**config.mk**
```make
export PLATFORM = ihp-sg13g2
export DESIGN_NAME = avg_filter_ctrl
export DESIGN_NICKNAME = d
export VERILOG_FILES = /design/src/rtl/avg_filter_ctrl.sv
export SDC_FILE = /design/constraint.sdc
export NUM_CORES = 1
export LEC_CHECK = 0
export BUFFER_PORTS_ARGS = -buffer_cell sg13g2_buf_2
export CORE_MARGIN = 25
export CORE_UTILIZATION = 41
export DETAILED_ROUTE_END_ITERATION = 10
export PLACE_DENSITY = 0.81
export SYNTH_ARGS = -nofsm -noshare
export SYNTH_HDL_FRONTEND = slang
export SYNTH_SLANG_ARGS = --single-unit
export TNS_END_PERCENT = 10
```
**constraint.sdc**
```tcl
create_clock -name clk -period 1.25 [get_ports clk]
set_input_delay 0.125 -clock clk [delete_from_list [all_inputs] [get_ports clk]]
set_output_delay 0.125 -clock clk [all_outputs]
set_load 0.05 [all_outputs]
```
**src/rtl/avg_filter_ctrl.sv**
```systemverilog
// Moving-average controller: pre-scales each sample, drives an external FIFO and accumulator,
// emits the running window sum. Define AVG_PRIME_MUTE_EN to zero outputs until the window is full.
module avg_filter_ctrl #(
  parameter int DEPTH_LOG2 = 3,
  parameter int WIDTH      = 24
) (
  input  logic             clk,
  input  logic             reset,
  input  logic             in_valid,
  input  logic [WIDTH-1:0] in_data,
  output logic             in_ready,
  input  logic             flush,
  output logic             fifo_wr,
  output logic             fifo_rd,
  output logic             fifo_clr,
  output logic [WIDTH-1:0] fifo_wdata,
  input  logic [WIDTH-1:0] fifo_rdata,
  output logic             acc_en,
  output logic             acc_clr,
  output logic [WIDTH-1:0] acc_r_data,
  output logic [WIDTH-1:0] acc_w_data,
  input  logic [WIDTH-1:0] acc_q,
  output logic             out_valid,
  output logic [WIDTH-1:0] out_data,
  input  logic             out_ready
);

  localparam int N  = 1 << DEPTH_LOG2;
  localparam int CW = DEPTH_LOG2 + 1;

  typedef enum logic [1:0] {IDLE, STEP, EMIT} state_t;

  state_t           state;
  logic [CW-1:0]    cnt;
  logic [WIDTH-1:0] scaled;
  logic             stepWr;
  logic             stepRd;
  logic             clrPulse;
  logic             outValidQ;
  logic             startup;
  logic             windowFull;

  assign windowFull = (cnt == CW'(N));

  // Strobes are registered at the accept edge so they are high during the STEP cycle;
  // startup forces one clear pulse in the first cycle after reset releases.
  always_ff @(posedge clk) begin
    if (reset) begin
      state     <= IDLE;
      cnt       <= '0;
      scaled    <= '0;
      stepWr    <= 1'b0;
      stepRd    <= 1'b0;
      clrPulse  <= 1'b0;
      outValidQ <= 1'b0;
      startup   <= 1'b1;
    end else begin
      startup  <= 1'b0;
      clrPulse <= 1'b0;
      stepWr   <= 1'b0;
      stepRd   <= 1'b0;
      case (state)
        IDLE: begin
          if (flush) begin
            clrPulse <= 1'b1;
            cnt      <= '0;
          end else if (in_valid && !startup) begin
            scaled <= WIDTH'($signed(in_data) >>> DEPTH_LOG2);
            stepWr <= 1'b1;
            stepRd <= windowFull;
            state  <= STEP;
          end
        end
        STEP: begin
          if (!windowFull) cnt <= cnt + 1'b1;
          outValidQ <= 1'b1;
          state     <= EMIT;
        end
        EMIT: begin
          if (out_ready) begin
            outValidQ <= 1'b0;
            state     <= IDLE;
          end
        end
        default: state <= IDLE;
      endcase
    end
  end

  // Everything is gated by reset so a transaction caught mid-flight strobes nothing that cycle.
  assign in_ready   = (state == IDLE) && !flush && !startup && !reset;
  assign fifo_wr    = stepWr & ~reset;
  assign acc_en     = stepWr & ~reset;
  assign fifo_rd    = stepRd & ~reset;
  assign fifo_clr   = (clrPulse | startup) & ~reset;
  assign acc_clr    = (clrPulse | startup) & ~reset;
  assign fifo_wdata = scaled;
  assign acc_w_data = scaled;
  assign acc_r_data = fifo_rd ? fifo_rdata : '0;
  assign out_valid  = outValidQ & ~reset;

`ifdef AVG_PRIME_MUTE_EN
  assign out_data = (out_valid && windowFull) ? acc_q : '0;
`else
  assign out_data = out_valid ? acc_q : '0;
`endif

endmodule

```
# After elaboration in Yosys (flattened, before gate mapping)
# Cells that the tools add are included.
[totals] output_inout_bits=103 input_bits=77 register_bits=32 elab_cells=57
[classes] muxes=14 n_reduce_logical=17 n_bitwise=9 n_addsub=1 n_eq_ne=8
[op_table] op="two-way mux 24 bit" count=2
[op_table] op="inequality test 2 bit (second input constant)" count=5
[op_table] op="AND reduction 3 bit" count=3
[op_table] op="two-way mux 4 bit" count=2
[op_table] op="case mux 4 bit (2 select lines)" count=1
[op_table] op="two-way mux 2 bit" count=3
[op_table] op="case mux 2 bit (3 select lines)" count=1
[op_table] op="adder 4 x 1 -> 4 bit (second input constant)" count=1
[op_table] op="AND 1 bit" count=4
[op_table] op="== test 4 bit (second input constant)" count=1
[op_table] op="logical AND 1 bit" count=4
[op_table] op="two-way mux 1 bit" count=4
[op_table] op="NOT 1 bit" count=4
[op_table] op="nonzero test 2 bit" count=2
[op_table] op="OR reduction 4 bit" count=1
[op_table] op="logical NOT 1 bit" count=3
[op_table] op="OR reduction 3 bit" count=1
[op_table] op="== test 2 x 1 -> 1 bit (second input constant)" count=1
[op_table] op="== test 2 bit (second input constant)" count=1
[op_table] op="logical NOT 2 bit" count=1
[op_table] op="case mux 1 bit (2 select lines)" count=1
[op_table] op="AND reduction 2 bit" count=1
[op_table] op="OR reduction 2 bit" count=1
[op_table] op="OR 1 bit" count=1

# Depth between registers and ports, before layout
# Gate-level depths: netlist of the first run.
[logic_depth] depth_word=5 depth_mapped=6 depth_no_buf=4

# Worst setup path before layout of the first run
# OpenSTA, ideal clock, no wires.
[synth_timing] path_kind="reg-to-output" from="register state[0]" to="output in_ready" path_buffers=1 path_stages_with_launch=3 required_ns=1.125 setup_slack_ns=0.161 arrival_ns=0.964 cell_sequence="dfrbpq_1 > buf_16 > nor4_1"
[synth_via] elab_chain_cells=4
[synth_rtl] item="start: declaration" line_no="33" rtl="state_t state;"
[synth_rtl] item="start signal: assignment" line_no="49" rtl="state <= IDLE;"
[synth_rtl] item="start signal: assignment" line_no="71" rtl="state <= STEP;"
[synth_rtl] item="start signal: assignment" line_no="77" rtl="state <= EMIT;"
[synth_rtl] item="logical NOT 2 bit" line_no="91" rtl="assign in_ready = (state == IDLE) && !flush && !startup && !reset;"
[synth_rtl] item="logical AND 1 bit (3 in series)" line_no="91"
[synth_rtl] item="end: declaration" line_no="11" rtl="output logic in_ready,"
# Every way passes these cells.

# Final worst setup path of the first run
[layout_timing] from="register outValidQ" to="output out_data[6]"
[layout_via] elab_chain_cells=2
[layout_rtl] item="start: declaration" line_no="39" rtl="logic outValidQ;"
[layout_rtl] item="start signal: assignment" line_no="55" rtl="outValidQ <= 1'b0;"
[layout_rtl] item="start signal: assignment" line_no="76" rtl="outValidQ <= 1'b1;"
[layout_rtl] item="start signal: assignment" line_no="81" rtl="outValidQ <= 1'b0;"
[layout_rtl] item="AND 1 bit" line_no="100" rtl="assign out_valid = outValidQ & ~reset;"
[layout_rtl] item="two-way mux 24 bit" line_no="105" rtl="assign out_data = out_valid ? acc_q : '0;"
[layout_rtl] item="end: declaration" line_no="24" rtl="output logic [WIDTH-1:0] out_data,"
# Every way passes these cells.

==> results of run 1 <==
## through the flow
step / worst slack (ps) / util
2_1_floorplan: 161 / -
3_3_place_gp: 163 / 0.607
3_5_place_dp: 131 / 0.607
4_1_cts: 109 / 0.623
5_1_grt: 16.9 / 0.623
6_report: 118 / 0.623
## worst reg2reg max path, stage by stage, from the launching register on
cell,delay (ps)
dfrbpq_1,240
nor4_2,200
and2_2,220
buf_1,190
nand2_2,80
a21oi_2,60
## per-layer routing
layer | part of all wire | GRT usage
Metal2 | 0.45 | 0.166
Metal3 | 0.55 | 0.129
Metal4 | 0.0052 | 0
Metal5 | 0 | 0
## path summary, 6_finish.rpt
path	from	to	slack, ps
min	out_ready	outValidQ	60
min reg2reg	acc_w_data[20]	acc_w_data[20]	310
max	outValidQ	out_data[6]	120
max reg2reg	state[1]	acc_w_data[15]	120
## registers in the layout (all words and copies together), names as in the netlist
register,count
startup,1
acc_w_data,21
stepWr,1
clrPulse,1
cnt,4
state,2
stepRd,1
outValidQ,1
## layout make-up
class | instances | share of cell area
Inverter | 4 | 0.00418
Sequential cell | 32 | 0.301
Multi-Input combinational cell | 151 | 0.290
Clock buffer | 9 | 0.0251
Tie cell | 32 | 0.0446
Timing Repair Buffer | 196 | 0.335
## cell usage after synthesis (all sizes together) (2+ instances only)
library cell / count
a221oi: 2
o21ai: 2
a22oi: 3
nand2b: 3
nor2b: 3
nand2: 46
inv: 4
dfrbpq: 32
buf: 42
a21oi: 23
or2: 2
nor2: 10
nor4: 4
and2: 50
## cell families after synthesis
logic type	Yosys count	synth area share
and+or+nand+nor	120	0.311
buffers and inverters	46	0.123
DFF	32	0.446
AOI/OAI and AO/OA	30	0.113
muxes	1	0.00516
other	1	0.00206
## cells in the final DEF, fill, tap and decap left out, types with 2 or more instances in the layout
cell | Yosys | final
a21oi_1 | 3 | 3
a21oi_2 | 20 | 20
a221oi_1 | 2 | 2
a22oi_1 | 3 | 3
and2_1 | 49 | 49
buf_1 | 34 | 18
buf_2 | 0 | 178
buf_4 | 5 | 9
dfrbpq_1 | 32 | 32
inv_1 | 4 | 4
nand2_1 | 25 | 25
nand2_2 | 21 | 21
nand2b_1 | 3 | 3
nor2_1 | 9 | 9
nor2b_1 | 2 | 2
nor4_1 | 3 | 3
o21ai_1 | 2 | 2
or2_1 | 2 | 2
tiehi | 1 | 32
## where the power goes
part           internal [mW]  switching, mW  total (mW)
Sequential              1.42         0.0124        1.43
Combinational          0.119          0.207       0.326
Clock                  0.262          0.231       0.493
==> impl_metrics.toml, run 1 <==
[place]
port-buffer-count = 176
gp_congestion = 0.685
dp_cells = 415
place_hpwl_um = 9950
dpl_cell_area_um2 = 5080

[synth]
ys_warn_count = 1
yosysTopAreaCellShare = 0.446
yosys.area.top_type = "dfrbpq_1"
synth-main-ff-cell = "dfrbpq_1"
ys_top_cells_by_area = "dfrbpq_1 (45%), and2_1 (13%), a21oi_2 (8.3%)"
synthDistinctLibCells = 27
syn_area_um2 = 3520
avgSynthCellArea_um2 = 15.3
yosysSeqAreaShare = 0.446
ys_ff_latch = 32
syn_inst = 230

[die]
tap_cells = 0
num_rows = 24
core-area_um2 = 8360
dieArea_um2 = 20300
pin_count = 180
die_h_um = 143
die_x_um = 143
initial_core_util = 0.421

[power]
finalPower_mw = 2.25
ir_worst_vdd_mv = 4.30
leakage_nw = 230
powerDensity_nw_per_um2 = 432

[drt]
routed_wl_um = 11300
routed_via_density = 4.53
vias = 1920
first_iter_violations = 89
wl_metal3_um = 6180
drc = 0
dr.pass1.iters = 6
postRouteAntennaNets = 0
wl_metal2_um = 5020
metal4_length_um = 59
avgRoutedWirePerCell_um = 26.5

[finish]
final_cells = 424
drive_gt1_frac = 0.547
antenna_cells = 0
finish.net_count = 503
design_area_um2 = 5210
fillers = 455
area_growth_pct = 48.0
regArea_um2 = 1570
multi_input_area_um2 = 1510

[sta]
slew_viol_final = 0
fmax_mhz = 884
whs_ps = 59.1
drv_fanout = 0
finalSetupViolCount = 0
fin_setup_tns_ps = 0
min_period_ps = 1130
hold_violations = 0
slew_headroom = 0.899
rsz0062_at_grt = "false"
min_period_over_period = 0.905
worst_pin_slew_ps = 253
finClkSkew_ps = 3.39

[flow_run]
drv_cap = 0

[clocking]
hold_buffers = 0
root_buffer = "buf_4"
ctsHtreeMaxLevel = 3
cts_made_buffers = 9
clock-sinks = 32
clkLatencyLatePin_ps = 220
cts_buffer_depth = 2
ctsResizeCount = 0
tritoncts = "done"
clkTransAtPathRegs_ps = 40
cts_setup_buffers = 0

[worst_setup_path]
path_buf_inv = 3
cp-end-kind = "output port"
worstPathRequired_ps = 1120
crit_type = "flip-flop to output port"
path_max_fanout = 8
slowest_delay_ps = 180
path_cells = "inv_1, nor2_2, buf_1, and2_1, buf_2"
start_kind = "flip-flop"
crit_arrival_ps = 1010
reg2reg_depth = 5
path_depth = 5
slowest_stage = "buf_1"
crit_family = "buffers and inverters"

[global_route]
grt_antenna_before_repair = 0
grt_max_degree = 9
grt_first_pass_wirelength_um = 15300
track_usage = 0.0729
grt-ovfl-total = 0
first_global_vias = 1969

[hold_path]
hold_class = "input port to flip-flop"
hold_path_depth = 2

[run_status]
status = "completed"
No activity file was read; power rests on OpenSTA's default activity.
==> run 2, diff against run 1 <==
ABC_AREA = 1   (was unset)
CTS_BUF_LIST = sg13g2_buf_8   (was unset)
PLACE_DENSITY = 0.83   (was 0.81)
==> impl_metrics.toml, run 2 <==
[sta]
hold_violations = 0
whs_ps = 123
slew_headroom = 0.936
finalSetupViolCount = 0
slew_viol_final = 0
fin_setup_tns_ps = 0
fmax_mhz = 988
drv_fanout = 0
min_period_ps = 1010
worst_slack_ps = 237
min_period_over_period = 0.810
rsz0062_at_grt = "false"
worst_pin_slew_ps = 160
finClkSkew_ps = 2.14

[drt]
vias = 1983
routed_via_density = 4.54
drc = 0
routed_wl_um = 10800
postRouteAntennaNets = 0
avgRoutedWirePerCell_um = 24.8
dr.pass1.iters = 4
first_iter_violations = 110

[global_route]
grt_first_pass_wirelength_um = 14700
grt-ovfl-total = 0
first_global_vias = 1868
track_usage = 0.0719
grt_antenna_before_repair = 0
grt_max_degree = 9

[power]
power.share.clock = 0.295
comb_power_share = 0.160
p_sw_frac = 0.203
powerDensity_nw_per_um2 = 519
finalPower_mw = 2.68
ir_worst_vdd_mv = 9.70
p_sw_mw = 0.543
leakage_nw = 200
p_seq_frac = 0.545
p_int_mw = 2.13

[clocking]
clkLatencyLatePin_ps = 160
cts_buffer_depth = 2
cts_setup_buffers = 0
ctsResizeCount = 0
ctsHtreeMaxLevel = 3
hold_buffers = 0
cts_made_buffers = 9
root_buffer = "buf_8"
clkTransAtPathRegs_ps = 20
clock-sinks = 32
tritoncts = "done"

[die]
die_x_um = 140
num_rows = 23
die_h_um = 140
initial_core_util = 0.426
pin_count = 180
core-area_um2 = 7760
dieArea_um2 = 19500
tap_cells = 0

[hold_path]
hp-start = "out_ready"
hold-path-endpoint = "outValidQ"
hold_path_depth = 2
hold_class = "input port to flip-flop"

[place]
port-buffer-count = 176
gp_congestion = 0.631
pre_cts_ws_ps = 291
place_hpwl_um = 9670

[run_status]
status = "completed"

[worst_setup_path]
slowest_stage = "dfrbpq_1"
path_cells = "inv_1, nor2_2, inv_2, buf_1, nor2b_1, buf_2"
slowest_delay_ps = 170
crit_type = "flip-flop to output port"
path_buf_inv = 4
path_max_fanout = 8
worstPathRequired_ps = 1120
cp-end-kind = "output port"
crit-reg2reg-capture = "acc_w_data[0]"
startpoint = "outValidQ"
rrSetupSlack_ps = 290
crit_family = "buffers and inverters"
start_kind = "flip-flop"
crit_arrival_ps = 890
r2r-start = "startup"
reg2reg_depth = 6

[finish]
area_growth_pct = 55.9
multi_input_area_um2 = 1180
fin_util = 0.664
fillers = 415
final_cell_mix = "buf_2 (177), nor2b_1 (50), dfrbpq_1 (32), tiehi (32), inv_1 (28)"
finish.net_count = 516
regArea_um2 = 1570
largest_register_ffs = 21
layout_commonest_cell = "buf_2"
drive_gt1_frac = 0.451
antenna_cells = 0

[synth]
yosysTopAreaCellShare = 0.474
ys_warn_count = 1
ys_ff_latch = 32
yosysSeqAreaShare = 0.474
avgSynthCellArea_um2 = 13.9
synth_common_cells = "nor2b_1 (50), buf_1 (33), dfrbpq_1 (32), inv_1 (28), a21oi_1 (24)"
syn_area_um2 = 3300
yosysMostFrequentCell = "nor2b_1"
synthDistinctLibCells = 20
synth-main-ff-cell = "dfrbpq_1"
yosys.area.top_type = "dfrbpq_1"
ys_top_cells_by_area = "dfrbpq_1 (47%), nor2b_1 (14%), buf_1 (7.2%)"
syn_inst = 237

[flow_run]
drv_cap = 0
## run 2: cell types whose count changed after synthesis, moves of 15 or more
cell and delta:
a21oi_1 +21, nor2b_1 +48, nand2_1 -15, inv_1 +24
nand2_2 -17, a21oi_2 -20, o21ai_1 +21, and2_1 -49
## run 2: kinds of logic after synthesis
logic type             share of synthesized area
AO/OA/AOI/OAI                              0.133
buffers and inverters                      0.168
flip-flops                                 0.474
other                                    0.00220
AND/OR/NAND/NOR                            0.222
## run 2: worst reg2reg max path, stage by stage, from the launching register on
cell and delay [ps]:
dfrbpq_1 200, nor3_2 100, nand2_1 70, buf_1 140, buf_1 160, o21ai_1 110, a21oi_1 40
## run 2: metal layers
| metal | global-route usage | up-vias | routed length (um) | share of wire |
|---|---|---|---|---|
| Metal3 | 0.0958 | 39 | 3960 | 0.37 |
| Metal5 | 0 | - | 0 | 0 |
| Metal2 | 0.205 | 844 | 6530 | 0.60 |
| Metal4 | 0 | 0 | 346 | 0.032 |
| Metal1 | - | 1100 | - | - |
## run 2: worst max path at each step
stage,to,slack (ps),cells past startpoint
floorplan,out_data[0],180,5
CTS,out_data[9],220,6
finish,out_data[9],240,6
detailed placement,acc_w_data[2],290,6
global route,out_data[3],150,6
global placement,acc_w_data[1],310,7
## run 2: layout make-up
type                       instances  area share
timing repair buffer             201       0.346
sequential                        32       0.304
multi-input combinational        131       0.229
tie                               32      0.0451
clock buffer                       9      0.0412
inverter                          32      0.0352
## run 2: per-stage QoR
| stage | cell area, um^2 | instances |
|---|---|---|
| 2_1_floorplan | 3530 | 268 |
| 3_3_place_gp | 4940 | 428 |
| 4_1_cts | 5150 | 437 |
| 3_5_place_dp | 4940 | 428 |
| 6_report | 5150 | 437 |
| 5_1_grt | 5150 | 437 |
## run 2: power groups by stage
stage / clock [mW] / sequential, mW / combinational [mW]
after global routing: 0.861 / 1.46 / 0.458
after detailed placement: 0 / 1.47 / 0.430
final: 0.788 / 1.46 / 0.429
after floorplan: 0 / 1.52 / 0.229
after global placement: 0 / 1.47 / 0.424
after CTS: 0.815 / 1.46 / 0.431
==> run 3, diff against run 2 <==
clock period = 1 ns   (was 1.25 ns; I/O delays follow)
==> impl_metrics.toml, run 3 (synthesis gave the netlist of run 2 again) <==
[finish]
drive_gt1_frac = 0.473
antenna_cells = 0
area_growth_pct = 60.1
multi_input_area_um2 = 1180
design_area_um2 = 5290
layout_commonest_cell = "buf_2"
largest_register_ffs = 21
final_cells = 433
regArea_um2 = 1570
finish.net_count = 512
fillers = 407
final_cell_mix = "buf_2 (163), nor2b_1 (49), dfrbpq_1 (32), tiehi (32), inv_1 (28)"

[clocking]
cts_buffer_depth = 2
cts_made_buffers = 9
cts_setup_buffers = 0
clkTransAtPathRegs_ps = 20
clkLatencyLatePin_ps = 170
clock-sinks = 32
root_buffer = "buf_8"
ctsHtreeMaxLevel = 3
tritoncts = "done"

[worst_setup_path]
worstPathRequired_ps = 900
crit_arrival_ps = 900
crit_type = "flip-flop to output port"
start_kind = "flip-flop"
path_max_fanout = 8
cp-end-kind = "output port"
reg2reg_depth = 6

[sta]
whs_ps = 92.2
hold_violations = 0
fin_setup_tns_ps = 0
slew_viol_final = 0
min_period_ps = 998
slew_headroom = 0.941
finClkSkew_ps = 1.51
min_period_over_period = 0.998
rsz0062_at_grt = "true"
worst_pin_slew_ps = 148
drv_fanout = 0
fmax_mhz = 1000
finalSetupViolCount = 0

[place]
place_hpwl_um = 9520
dpl_cell_area_um2 = 4920
port-buffer-count = 176
dp_cells = 424
gp_congestion = 0.631

[hold_path]
hold_path_depth = 2
hold_class = "input port to flip-flop"

[drt]
drc = 0
avgRoutedWirePerCell_um = 25.3
highest_layer = "Metal4"
routed_wl_um = 10900
metal4_length_um = 205
routed_via_density = 4.58
postRouteAntennaNets = 0
vias = 1984
first_iter_violations = 86
wl_metal3_um = 4040
wl_metal2_um = 6690
dr.pass1.iters = 4

[global_route]
grt-ovfl-total = 0
grt_antenna_before_repair = 0
first_global_vias = 1968
grt_max_degree = 9
grt_first_pass_wirelength_um = 15000
track_usage = 0.0739

[run_status]
status = "completed"

[die]
pin_count = 180
die_h_um = 140
initial_core_util = 0.426
dieArea_um2 = 19500
num_rows = 23
core-area_um2 = 7760
die_x_um = 140
tap_cells = 0

[power]
ir_worst_vdd_mv = 5.09
leakage_nw = 194
finalPower_mw = 3.37
powerDensity_nw_per_um2 = 637

[flow_run]
drv_cap = 0
-- run 3: changes by cell type in the layout (fill, tap and decap cells not counted), sizes merged --
cell  delta
buf      -4
-- run 3: layout make-up --
type	count	area share
tie	32	0.0439
timing repair buffer	197	0.362
inverter	32	0.0343
clock buffer	9	0.0401
multi-input combinational	131	0.223
sequential	32	0.296
-- run 3: what timing repair did --
item,4_1_cts,5_1_grt
gates resized for setup,0,28
endpoints found under the setup margin,0,26
hold buffers,0,0
-- run 3: critical path, stage by stage, from the launching register on --
cell	delay, ps
dfrbpq_1	170
inv_1	40
nor2_2	60
inv_2	50
buf_2	120
nor2b_1	120
buf_4	170
-- run 3: worst paths after layout --
kind	end	slack, ps	startpoint
min	outValidQ	90	out_ready
max	out_data[6]	2	outValidQ
max reg2reg	acc_w_data[13]	80	startup
min reg2reg	acc_w_data[20]	290	acc_w_data[20]
-- run 3: metal layers --
metal | up-vias | track usage
Metal5 | - | 0
Metal4 | 0 | 0.000712
Metal3 | 22 | 0.106
Metal2 | 870 | 0.200
Metal1 | 1092 | -
-- run 3: power breakdown --
group / internal (mW) / switching [mW]
Sequential: 1.80 / 0.0223
Clock: 0.658 / 0.343
Combinational: 0.213 / 0.332
Total: 2.67 / 0.697
-- run 3: stage by stage --
step	util	setup slack, ps
finish	0.681	2.12
global placement	0.634	112
detailed placement	0.634	89.2
global route	0.681	-82.1
CTS	0.662	0.248
floorplan	-	-25.5
